## src/rtl/rr_grant_arbiter4_if.sv

```systemverilog
// Request/grant bundle between requesters and the round-robin arbiter.
// The master side drives requests; the slave side (the arbiter) drives the grant.
interface rr_grant_arbiter4_if;
  logic [3:0] req;
  logic       release_i;
  logic [3:0] gnt;
  logic       gnt_valid;
  logic [1:0] gnt_idx;
  logic       timeout;

  modport master (
    output req, release_i,
    input  gnt, gnt_valid, gnt_idx, timeout
  );

  modport slave (
    input  req, release_i,
    output gnt, gnt_valid, gnt_idx, timeout
  );
endinterface

```

## src/rtl/rr_grant_arbiter4.sv

```systemverilog
// Four-way round-robin arbiter with registered one-hot grant, encoded index
// and a hold-time watchdog that revokes a grant held for MAX_HOLD+1 cycles.
module rr_grant_arbiter4 #(
  parameter int MAX_HOLD = 15,
  parameter int CNT_W    = 4
) (
  input  logic                 clk,
  input  logic                 rst,
  rr_grant_arbiter4_if.slave   bus
);

  typedef enum logic {IDLE, GRANT} state_t;

  state_t             state_q;
  logic [1:0]         ptr_q;
  logic [1:0]         idx_q;
  logic [3:0]         gnt_q;
  logic               vld_q;
  logic               timeout_q;
  logic [CNT_W-1:0]   cnt_q;

  logic [1:0]         pick_idx_d;
  logic               pick_hit_d;
  logic               rel_d;
  logic               expire_d;

  // First requester at or after the pointer, wrapping 3 -> 0; bit 2 flags a hit.
  function automatic logic [2:0] rr_pick(input logic [3:0] r, input logic [1:0] p);
    logic [1:0] k;
    rr_pick = 3'b000;
    for (int i = 3; i >= 0; i--) begin
      k = p + i[1:0];
      if (r[k]) rr_pick = {1'b1, k};
    end
  endfunction

  always_comb begin
    {pick_hit_d, pick_idx_d} = rr_pick(bus.req, ptr_q);
    rel_d    = bus.release_i | ~bus.req[idx_q];
    expire_d = (MAX_HOLD != 0) && (cnt_q == CNT_W'(MAX_HOLD));
  end

  always_ff @(posedge clk) begin
    if (rst) begin
      state_q   <= IDLE;
      ptr_q     <= 2'd0;
      idx_q     <= 2'd0;
      gnt_q     <= 4'b0000;
      vld_q     <= 1'b0;
      timeout_q <= 1'b0;
      cnt_q     <= '0;
    end else begin
      timeout_q <= 1'b0;
      case (state_q)
        IDLE: begin
          if (pick_hit_d) begin
            gnt_q   <= 4'b0001 << pick_idx_d;
            idx_q   <= pick_idx_d;
            vld_q   <= 1'b1;
            cnt_q   <= '0;
            state_q <= GRANT;
          end
        end
        GRANT: begin
          // A release outranks the watchdog, so timeout only fires without one.
          if (rel_d || expire_d) begin
            gnt_q     <= 4'b0000;
            idx_q     <= 2'd0;
            vld_q     <= 1'b0;
            ptr_q     <= idx_q + 2'd1;
            timeout_q <= ~rel_d;
            state_q   <= IDLE;
          end else begin
            cnt_q <= cnt_q + 1'b1;
          end
        end
        default: state_q <= IDLE;
      endcase
    end
  end

  assign bus.gnt       = gnt_q;
  assign bus.gnt_valid = vld_q;
  assign bus.gnt_idx   = idx_q;
  assign bus.timeout   = timeout_q;

endmodule

```

## src/flat_wrapper.sv

```systemverilog
// flat-port wrapper written by rule: the top's interface ports become plain ports
module rr_grant_arbiter4_flat 
#(
  parameter int MAX_HOLD = 15,
  parameter int CNT_W    = 4
)
  (clk, rst, bus_req, bus_release_i, bus_gnt, bus_gnt_valid, bus_gnt_idx, bus_timeout);
  rr_grant_arbiter4_if bus_i ();
  input  logic clk;
  input  logic rst;
  input wire logic [$bits(bus_i.req)-1:0] bus_req;
  input wire logic [$bits(bus_i.release_i)-1:0] bus_release_i;
  output wire logic [$bits(bus_i.gnt)-1:0] bus_gnt;
  output wire logic [$bits(bus_i.gnt_valid)-1:0] bus_gnt_valid;
  output wire logic [$bits(bus_i.gnt_idx)-1:0] bus_gnt_idx;
  output wire logic [$bits(bus_i.timeout)-1:0] bus_timeout;
  assign bus_i.req = bus_req;
  assign bus_i.release_i = bus_release_i;
  assign bus_gnt = bus_i.gnt;
  assign bus_gnt_valid = bus_i.gnt_valid;
  assign bus_gnt_idx = bus_i.gnt_idx;
  assign bus_timeout = bus_i.timeout;
  rr_grant_arbiter4 #(.MAX_HOLD(MAX_HOLD), .CNT_W(CNT_W)) u_core (.clk(clk), .rst(rst), .bus(bus_i));
endmodule
```

## config.mk

```make
export PLATFORM = asap7
export DESIGN_NAME = rr_grant_arbiter4_flat
export DESIGN_NICKNAME = d
export VERILOG_FILES = /design/src/rtl/rr_grant_arbiter4_if.sv /design/src/rtl/rr_grant_arbiter4.sv /design/src/flat_wrapper.sv
export SDC_FILE = /design/constraint.sdc
export NUM_CORES = 1
export LEC_CHECK = 0
export BUFFER_PORTS_ARGS = -buffer_cell BUFx2_ASAP7_75t_R
export CORE_ASPECT_RATIO = 0.8
export CORE_MARGIN = 0.5
export CORE_UTILIZATION = 45
export CORNER = BC
export CTS_BUF_LIST = BUFx4_ASAP7_75t_R BUFx8_ASAP7_75t_R BUFx16f_ASAP7_75t_R
export DETAILED_ROUTE_END_ITERATION = 8
export HOLD_SLACK_MARGIN = 3.0
export PLACE_DENSITY = 0.67
export SKIP_LAST_GASP = 1
export SLEW_MARGIN = 20
export SYNTH_ARGS = -nofsm -noshare
export SYNTH_HDL_FRONTEND = slang
export SYNTH_SLANG_ARGS = --single-unit
export TNS_END_PERCENT = 50
```

## constraint.sdc

```tcl
# times in ps, capacitances in fF
create_clock -name clk -period 210 [get_ports clk]
set_input_delay 31.5 -clock clk [delete_from_list [all_inputs] [get_ports clk]]
set_output_delay 31.5 -clock clk [all_outputs]
set_load 2 [all_outputs]
```

==> results.py, run 1 <==
metrics = {
    "floorplanning": {
        "die_area_um2": 42.59,
        "core_region_area_um2": 29.66,
        "row_count": 18,
        "die_height_um": 5.938,
        "initial_core_utilization_pct": 46.26,
        "boundaryPins": 15,
        "width_of_the_chip_um": 7.173,
    },
    "critical_path": {
        "crit_path_start_kind": "register",
        "crit_chain": "AND2x2 -> AO21x1 -> AOI22x1 -> OA21x2 -> AO32x1",
        "critical_path.endpoint": "u_core.cnt_q[0]$_SDFFE_PP0P_",
        "cpPeakStageDelay_ps": 46,
        "critical_path_class": "reg2reg",
        "worstRegToRegCells": 5,
        "timing.critical_path.fanout_max": 11,
        "cp_slowest_cell": "DFFHQNx1_ASAP7_75t_R",
        "critical_path.reg2reg.endpoint": "u_core.cnt_q[0]$_SDFFE_PP0P_",
        "crit_path_end_kind": "register",
        "worst-endpoint-required_ps": 241,
        "ff2ff_setup_slack_ps": 37,
        "crit-reg2reg-launch": "u_core.bus.gnt_idx[1]$_SDFFE_PP0P_",
        "worst_ep_arrival_time_ps": 204,
        "crit_path_start": "u_core.bus.gnt_idx[1]$_SDFFE_PP0P_",
    },
    "route": {
        "num_vias": 1026,
        "1st_iter_drt_viols": 17,
        "drc": 0,
        "1st_pass_router_iterations": 3,
        "drt.antenna.violating_nets": 0,
        "wl_um": 244,
        "detail_route.wl_per_cell_um": 1.506,
        "detail_route.vias_per_cell": 6.333,
    },
    "logic_synthesis": {
        "ys_seq_elements": 15,
        "synth.top_cells.by_area": "DFFHQNx1_ASAP7_75t_R, OA21x2_ASAP7_75t_R, OA211x2_ASAP7_75t_R, INVx1_ASAP7_75t_R, AO21x1_ASAP7_75t_R",
        "asyncSetResetFlopFracSynth_pct": 0,
        "synth_area_um2": 13.72,
        "yosysSeqAreaShare_pct": 31.88,
        "post_synth.cell_area_avg_um2": 0.1247,
        "synth.cells.most_frequent": "DFFHQNx1_ASAP7_75t_R, INVx1_ASAP7_75t_R, OA21x2_ASAP7_75t_R",
        "synthDominantAreaCellType": "DFFHQNx1_ASAP7_75t_R",
        "yosys_warnings": 1,
        "synth_fp_nets": 117,
        "post_synth_inst_count": 110,
        "synth_cell_type_count": 31,
        "ys.flop_type": "DFFHQNx1_ASAP7_75t_R",
        "post-synth-top-area-fraction_pct": 31.88,
    },
    "clock_tree": {
        "clock_latency_of_the_later_clocked_register_in_the_worst_skew_pair_ps": 37,
        "cts_tree": "built",
        "cts_sinks": 15,
        "cts-root-buf": "BUFx4_ASAP7_75t_R",
        "cts-resized-gates": 0,
        "ctsHtreeMaxLevel": 1,
        "clkTransAtPathRegs_ps": 15,
        "post-cts-setup-buffers": 0,
        "cts_hold_buf": 0,
        "numCtsBuffers": 3,
        "cts_max_path_buffers": 2,
    },
    "timing": {
        "achievable_clock_frequency_mhz": 5782,
        "rsz_0062_raised_after_global_routing": "no",
        "tightestPinTransition_ps": 63.22,
        "max_slew_margin_pct": 80.25,
        "post-route-period-util_pct": 82.35,
        "report.final.setup_viol": 0,
        "timing.final.crit_period_ps": 172.9,
        "hold_viol_final": 0,
        "finalMaxSlewViolations": 0,
        "setup_total_negative_slack_ps": 0,
        "worst_skew_ps": 1.433,
    },
    "layout": {
        "final.fill_count": 184,
        "antenna-diode-count": 0,
        "syn_to_final_growth_pct": 16.90,
        "share_of_the_core_filled_with_cells_in_the_final_layout_pct": 54.08,
        "post_route_cells_drive_above_1_share_pct": 42.06,
        "multi_input_area_um2": 8.325,
        "seqCellArea_um2": 4.374,
        "num-nets-final": 134,
        "stdcell_area_um2": 16.04,
    },
    "job": {
        "max_capacitance_violation_total": 0,
    },
    "power_and_ir_drop": {
        "power_per_standard_cell_area_nw_per_um2": 17550,
        "ir_worst_vdd_mv": 2.769,
        "leakage_uw": 0.009751,
    },
    "placement": {
        "io_buffers": 14,
        "globalplace.congestion": 0.4723,
        "detailedPlacementHpwl_um": 184.8,
        "post_dp_cell_area_um2": 15.63,
    },
    "grt": {
        "pin_count_of_the_biggest_net_entering_global_routing": 12,
        "total_routing_resource_utilization_after_global_routing_pct": 7.533,
        "grt_overflow": 0,
        "first_global_vias": 891,
        "grt_first_pass_wirelength_um": 395,
    },
    "worst_hold_path": {
        "holdCritPathClass": "in2reg",
    },
    "status": {
        "outcome": "finished, final reports clean",
    },
}
critical path, delay by kind of cell, from the launching register on:
kind	cells	cell delay, ps
compound gates	4	98
simple gates	1	21
flops	1	46
area by class of cell:
type                    instances  share of cell area, %
multi-input cells              75                  51.91
flip-flops and latches         15                  27.27
repair buffers                 15                  6.909
well taps                      36                  6.545
inverters                      17                  4.818
clock buffers                   4                  2.545
kinds of logic after synthesis:
logic type / Yosys count / share of synthesized area, %
buffers and inverters: 20 / 7.439
AOI/OAI and AO/OA: 37 / 33.69
DFF: 15 / 31.88
and+or+nand+nor: 37 / 25.82
xor gates and xnor gates: 1 / 1.169
registers in the layout, summed over array words and instances (netlist names):
name / flops
u_core.bus.timeout: 1
u_core.ptr_q: 2
u_core.bus.gnt: 4
u_core.cnt_q: 4
u_core.bus.gnt_idx: 2
u_core.state_q: 1
u_core.bus.gnt_valid: 1
power by group:
group	leakage (uW)	internal, uW	switching [uW]
Combinational	0.00700	33.5	39.0
Clock	0.000304	45.5	36.9
Sequential	0.00244	119	8.01
Total	0.00975	197	83.9
cell usage in the layout, fill, tap and decap left out, drive strengths merged, types with 2 or more instances in the layout:
cell    count
AO32        2
OR3        11
AND3        4
BUF        19
OR4         3
AOI21       2
NOR2        7
DFFHQN     15
OAI21       2
OA21        8
AND2        7
OA211       6
INV        17
AOI211      3
AOI221      3
OR2         2
AO21        7
AND4        2
metal layers:
metal	wire length [um]	global-route usage [%]	vias to the layer above
M1	-	-	427
M2	109	18.34	559
M3	119	13.86	32
M4	12	2.920	8
M5	3	1.737	0
M6	0	0	0
M7	0	0	-
per-stage QoR:
stage / std cells / setup slack (ps) / total power, uW / hold WS (ps)
floorplan: 110 / 44.88 / 188.3 / 42.59
global placement: 158 / 28.22 / 202.3 / 44.74
global route: 162 / 32.30 / 287.4 / 11.01
detailed placement: 158 / 28.86 / 202.3 / 45.11
CTS: 162 / 37.40 / 281.3 / 10.36
finish: 162 / 37.06 / 281.4 / 9.949
how the worst min path moves through the flow:
stage | startpoint | cells past startpoint | slack, ps | endpoint
global placement | u_core.cnt_q[3]$_SDFFE_PP0P_ | 1 | 45 | u_core.cnt_q[3]$_SDFFE_PP0P_
CTS | rst | 2 | 10 | u_core.bus.gnt[2]$_SDFFE_PP0P_
global route | rst | 2 | 11 | u_core.bus.gnt[0]$_SDFFE_PP0P_
finish | rst | 2 | 10 | u_core.bus.gnt[0]$_SDFFE_PP0P_
detailed placement | u_core.cnt_q[3]$_SDFFE_PP0P_ | 1 | 45 | u_core.cnt_q[3]$_SDFFE_PP0P_
floorplan | u_core.cnt_q[3]$_SDFFE_PP0P_ | 1 | 43 | u_core.cnt_q[3]$_SDFFE_PP0P_
(Power assumes the default switching activity.)
==> inputs of run 2 (changes only) <==
- PLACE_DENSITY: 0.67 -> 0.69
- clock period: 210 -> 150 ps (I/O delays scaled with it)
==> run 2 against run 1 <==
The flow now finishes with violations (negative setup slack). Count of clock-buffer cells in the layout stayed put. Flip-flop and latch count stayed put. Sequential power is 39% higher. Clock power is 37% higher. Register-to-register slack worse by 46 ps. Critical endpoint is now u_core.bus.gnt[0]$_SDFFE_PP0P_.
==> results.py, run 2 (synthesis gave the netlist of run 1 again) <==
metrics = {
    "layout": {
        "stdcell_area_um2": 17.60,
        "final.fill_count": 158,
        "post_route_cells_drive_above_1_share_pct": 49.65,
        "num-nets-final": 151,
        "layout.cells.most_common_list": "BUFx3_ASAP7_75t_R, INVx1_ASAP7_75t_R, DFFHQNx1_ASAP7_75t_R",
        "layout_commonest_cell": "BUFx3_ASAP7_75t_R",
        "antenna-diode-count": 0,
        "syn_to_final_growth_pct": 28.27,
    },
    "grt": {
        "total_routing_resource_utilization_after_global_routing_pct": 8.805,
        "grt_first_pass_wirelength_um": 466,
        "grt_overflow": 0,
        "first_global_vias": 1092,
        "pin_count_of_the_biggest_net_entering_global_routing": 11,
    },
    "timing": {
        "tightestPinTransition_ps": 48.64,
        "hold_viol_final": 0,
        "max_slew_margin_pct": 84.80,
        "timing.final.crit_period_ps": 159.2,
        "finalMaxSlewViolations": 0,
        "rsz_0062_raised_after_global_routing": "yes",
        "setup_total_negative_slack_ps": -88.07,
        "report.final.setup_viol": 14,
        "layout_setup_ws_ps": -9.162,
        "post-route-period-util_pct": 106.1,
        "achievable_clock_frequency_mhz": 6283,
        "worst_skew_ps": 1.261,
    },
    "clock_tree": {
        "cts-root-buf": "BUFx4_ASAP7_75t_R",
        "ctsHtreeMaxLevel": 1,
        "cts-resized-gates": 0,
        "clock_latency_of_the_later_clocked_register_in_the_worst_skew_pair_ps": 37,
        "cts_hold_buf": 0,
        "clkTransAtPathRegs_ps": 14,
        "post-cts-setup-buffers": 0,
        "cts_tree": "built",
        "numCtsBuffers": 3,
        "cts_sinks": 15,
        "cts_max_path_buffers": 2,
    },
    "route": {
        "detail_route.wl_per_cell_um": 1.475,
        "1st_iter_drt_viols": 12,
        "detail_route.vias_per_cell": 6.408,
        "1st_pass_router_iterations": 2,
        "drt.antenna.violating_nets": 0,
        "wl_um": 264,
        "drc": 0,
        "num_vias": 1147,
    },
    "critical_path": {
        "crit_path_start_kind": "register",
        "ff2ff_setup_slack_ps": -9,
        "critical_path_class": "reg2reg",
        "worst-endpoint-required_ps": 178,
        "timing.critical_path.fanout_max": 8,
        "crit_path_end_kind": "register",
        "worst_ep_arrival_time_ps": 188,
        "worstRegToRegCells": 6,
    },
    "placement": {
        "io_buffers": 14,
        "globalplace.congestion": 0.4752,
        "post_dp_cell_area_um2": 17.19,
        "detailedPlacementHpwl_um": 208.7,
    },
    "floorplanning": {
        "boundaryPins": 15,
        "row_count": 18,
        "die_height_um": 5.938,
        "initial_core_utilization_pct": 46.26,
        "width_of_the_chip_um": 7.173,
        "die_area_um2": 42.59,
        "core_region_area_um2": 29.66,
    },
    "worst_hold_path": {
        "holdCritPathClass": "in2reg",
        "hold-path-cell-count": 3,
    },
    "power_and_ir_drop": {
        "leakage_uw": 0.01148,
        "power_per_standard_cell_area_nw_per_um2": 23490,
        "ir_worst_vdd_mv": 4.452,
        "post-layout-total-power_uw": 413.4,
    },
    "job": {
        "max_capacitance_violation_total": 0,
    },
    "status": {
        "outcome": "finished, violations left",
        "violations": "negative setup slack",
    },
}
## run 2: changes by cell type in the layout (fill, tap and decap cells not counted)
cell                previous run  this run
AO21x1_ASAP7_75t_R             7         6
AO21x2_ASAP7_75t_R             0         1
BUFx3_ASAP7_75t_R              1        17
BUFx6f_ASAP7_75t_R             0         1
## run 2: area by class of cell
| cell class | count | area [um2] | area share (%) |
|---|---|---|---|
| clock buffers | 4 | 0.4082 | 2.320 |
| inverters | 17 | 0.7727 | 4.391 |
| multi-input cells | 75 | 8.340 | 47.39 |
| flip-flops and latches | 15 | 4.374 | 24.85 |
| well taps | 36 | 1.050 | 5.965 |
| repair buffers | 32 | 2.654 | 15.08 |
## run 2: path summary, 6_finish.rpt
path	from	endpoint
worst max register to register	u_core.bus.gnt_idx[1]$_SDFFE_PP0P_	u_core.bus.gnt[0]$_SDFFE_PP0P_
worst min register to register	u_core.cnt_q[3]$_SDFFE_PP0P_	u_core.cnt_q[3]$_SDFFE_PP0P_
worst min-delay path	rst	u_core.bus.gnt[2]$_SDFFE_PP0P_
worst max-delay path	u_core.bus.gnt_idx[1]$_SDFFE_PP0P_	u_core.bus.gnt[0]$_SDFFE_PP0P_
## run 2: where the power goes
| group | total (uW) | internal, uW | switching, uW |
|---|---|---|---|
| clock | 113 | 63.6 | 49.8 |
| combinational | 124 | 63.7 | 60.7 |
| sequential | 176 | 166 | 9.73 |
| total | 413 | 293 | 120 |
## run 2: per-layer routing
layer  global-route usage [%]  routed length (um)  vias up
M2                      20.50                 110      621
M1                          -                   -      461
M4                      3.021                  23        9
M5                      1.629                   3        0
M3                      17.58                 126       56
M7                          0                   0        -
M6                          0                   0        0
## run 2: stage by stage
step	hold slack [ps]	cells	worst slack, ps	utilization (%)
floorplan	39.03	110	-13.54	-
global placement	43.74	175	-12.32	57.96
detailed placement	44.72	175	-14.78	57.96
CTS	9.590	179	-8.441	59.34
global route	10.74	179	-15.99	59.34
finish	9.283	179	-9.162	59.34
## run 2: critical path, stage by stage (launching register included)
cell	delay, ps
DFFHQNx1_ASAP7_75t_R	47
AND2x2_ASAP7_75t_R	19
AO21x1_ASAP7_75t_R	14
AOI22x1_ASAP7_75t_R	19
BUFx3_ASAP7_75t_R	23
OA21x2_ASAP7_75t_R	18
AOI21x1_ASAP7_75t_R	8
## run 2: what timing repair did
item                                    in CTS  in global routing
pin swaps                                    4                  2
endpoints found under the setup margin      14                 16
gates cloned                                 0                  0
==> inputs of run 3 (changes only) <==
- PLACE_DENSITY: 0.69 -> 0.67
==> run 3 against run 2 <==
The flow still finishes with violations (negative setup slack). Sequential share of layout area down 0.14 points. Global-route usage up 0.56 points. Sequential power about the same. Wire length up 8.0%. Final cell count up 0.56%. Die area unchanged. Clock skew up 0.53 ps. Via count down 0.70%. Design area up 0.58%. Critical path type unchanged. Critical endpoint is now u_core.bus.gnt_valid$_SDFFE_PP0P_.
==> results.py, run 3 (synthesis gave the netlist of run 1 again) <==
metrics = {
    "route": {
        "drc": 0,
        "detail_route.vias_per_cell": 6.328,
        "wl_um": 285,
        "wirelength_m2_um": 116,
        "drt.antenna.violating_nets": 0,
        "detail_route.wl_per_cell_um": 1.583,
        "m4_length_um": 23,
        "1st_iter_drt_viols": 32,
        "num_vias": 1139,
        "1st_pass_router_iterations": 2,
        "m3_wirelength_um": 135,
    },
    "timing": {
        "layout_setup_ws_ps": -10.99,
        "hold_viol_final": 0,
        "rsz_0062_raised_after_global_routing": "yes",
        "post-route-period-util_pct": 107.3,
        "achievable_clock_frequency_mhz": 6212,
        "tightestPinTransition_ps": 52.88,
        "max_slew_margin_pct": 83.47,
        "finalMaxSlewViolations": 0,
        "worst_skew_ps": 1.786,
        "setup_total_negative_slack_ps": -119.6,
        "report.final.setup_viol": 16,
        "timing.final.crit_period_ps": 161.0,
    },
    "critical_path": {
        "critical_path.reg2reg.endpoint": "u_core.bus.gnt_valid$_SDFFE_PP0P_",
        "ff2ff_setup_slack_ps": -11,
        "critical_path_class": "reg2reg",
        "crit-reg2reg-launch": "u_core.bus.gnt_idx[1]$_SDFFE_PP0P_",
        "timing.critical_path.fanout_max": 5,
        "crit_path_end_kind": "register",
        "worst_ep_arrival_time_ps": 199,
        "crit_path_start_kind": "register",
        "crit_path_start": "u_core.bus.gnt_idx[1]$_SDFFE_PP0P_",
        "worstRegToRegCells": 5,
        "worst-endpoint-required_ps": 188,
        "critical_path.endpoint": "u_core.bus.gnt_valid$_SDFFE_PP0P_",
    },
    "grt": {
        "grt_overflow": 0,
        "grt_first_pass_wirelength_um": 480,
        "pin_count_of_the_biggest_net_entering_global_routing": 11,
        "total_routing_resource_utilization_after_global_routing_pct": 9.363,
        "first_global_vias": 1060,
    },
    "layout": {
        "syn_to_final_growth_pct": 29.01,
        "multi_input_area_um2": 8.340,
        "antenna-diode-count": 0,
        "seqCellArea_um2": 4.374,
        "final.fill_count": 174,
        "layout.cells.most_common_list": "BUFx3_ASAP7_75t_R, INVx1_ASAP7_75t_R, DFFHQNx1_ASAP7_75t_R",
        "num-nets-final": 152,
        "post_route_cells_drive_above_1_share_pct": 50.00,
        "stdcell_area_um2": 17.70,
        "layout_commonest_cell": "BUFx3_ASAP7_75t_R",
    },
    "worst_hold_path": {
        "holdCritPathClass": "in2reg",
        "worst_hold_startpoint": "rst",
    },
    "power_and_ir_drop": {
        "post-layout-total-power_uw": 407.5,
        "leakage_uw": 0.01172,
        "ir_worst_vdd_mv": 5.020,
        "power_per_standard_cell_area_nw_per_um2": 23020,
    },
    "placement": {
        "detailedPlacementHpwl_um": 217.3,
        "io_buffers": 14,
        "globalplace.congestion": 0.5349,
        "worst_slack_after_detailed_placement_ps": -15.27,
        "post_dp_cell_area_um2": 17.25,
    },
    "status": {
        "violations": "negative setup slack",
        "outcome": "finished, violations left",
    },
    "floorplanning": {
        "row_count": 18,
        "initial_core_utilization_pct": 46.26,
        "die_height_um": 5.938,
        "boundaryPins": 15,
        "die_area_um2": 42.59,
        "core_region_area_um2": 29.66,
        "width_of_the_chip_um": 7.173,
    },
    "clock_tree": {
        "cts-resized-gates": 0,
        "cts_tree": "built",
        "clkTransAtPathRegs_ps": 15,
        "cts_sinks": 15,
        "cts_hold_buf": 0,
        "cts-root-buf": "BUFx4_ASAP7_75t_R",
        "cts_max_path_buffers": 2,
        "numCtsBuffers": 3,
        "clock_latency_of_the_later_clocked_register_in_the_worst_skew_pair_ps": 38,
        "ctsHtreeMaxLevel": 1,
    },
    "job": {
        "max_capacitance_violation_total": 0,
    },
}
## run 3: what timing repair did
action / 4_1_cts / 5_1_grt
endpoints found under the setup margin: 15 / 16
setup buffers: 0 / 1
pin swaps: 4 / 4
## run 3: how the worst min path moves through the flow
| stage | end | cells past startpoint |
|---|---|---|
| 2_1_floorplan | u_core.bus.gnt[0]$_SDFFE_PP0P_ | 2 |
| 3_3_place_gp | u_core.cnt_q[3]$_SDFFE_PP0P_ | 1 |
| 3_5_place_dp | u_core.ptr_q[1]$_SDFFE_PP0P_ | 1 |
| 4_1_cts | u_core.bus.gnt[0]$_SDFFE_PP0P_ | 3 |
| 5_1_grt | u_core.bus.gnt[0]$_SDFFE_PP0P_ | 3 |
| 6_report | u_core.bus.gnt[0]$_SDFFE_PP0P_ | 3 |
## run 3: layer usage
layer	track usage (%)	vias up	share of wire (%)
M2	22.84	609	41
M6	0	0	0
M7	0	-	0
M5	3.909	0	3.2
M4	2.014	8	8.1
M3	17.26	59	47
M1	-	463	-
## run 3: layout make-up
cell class | count | share of cell area, %
sequential | 15 | 24.71
timing repair buffer | 33 | 15.82
tap | 36 | 5.931
clock inverter | 1 | 0.3295
clock buffer | 3 | 1.730
inverter | 17 | 4.366
multi-input combinational | 75 | 47.12
## run 3: through the flow
step	hold slack (ps)	util, %	cells
after detailed placement	44.20	58.16	175
after floorplan	39.03	-	110
final	8.508	59.69	180
after CTS	8.245	59.39	179
after global routing	8.627	59.69	180
after global placement	44.45	58.16	175
## run 3: power breakdown
group / total [uW] / internal, uW / switching [uW]
combinational: 128 / 66.1 / 62.3
clock: 104 / 50.1 / 53.4
sequential: 176 / 166 / 9.74
## run 3: worst max-delay path, stage by stage (launching register included)
cell                  delay, ps
DFFHQNx1_ASAP7_75t_R         46
AND2x2_ASAP7_75t_R           21
AO21x1_ASAP7_75t_R           19
AO22x2_ASAP7_75t_R           25
AO21x2_ASAP7_75t_R           22
OA211x2_ASAP7_75t_R          27
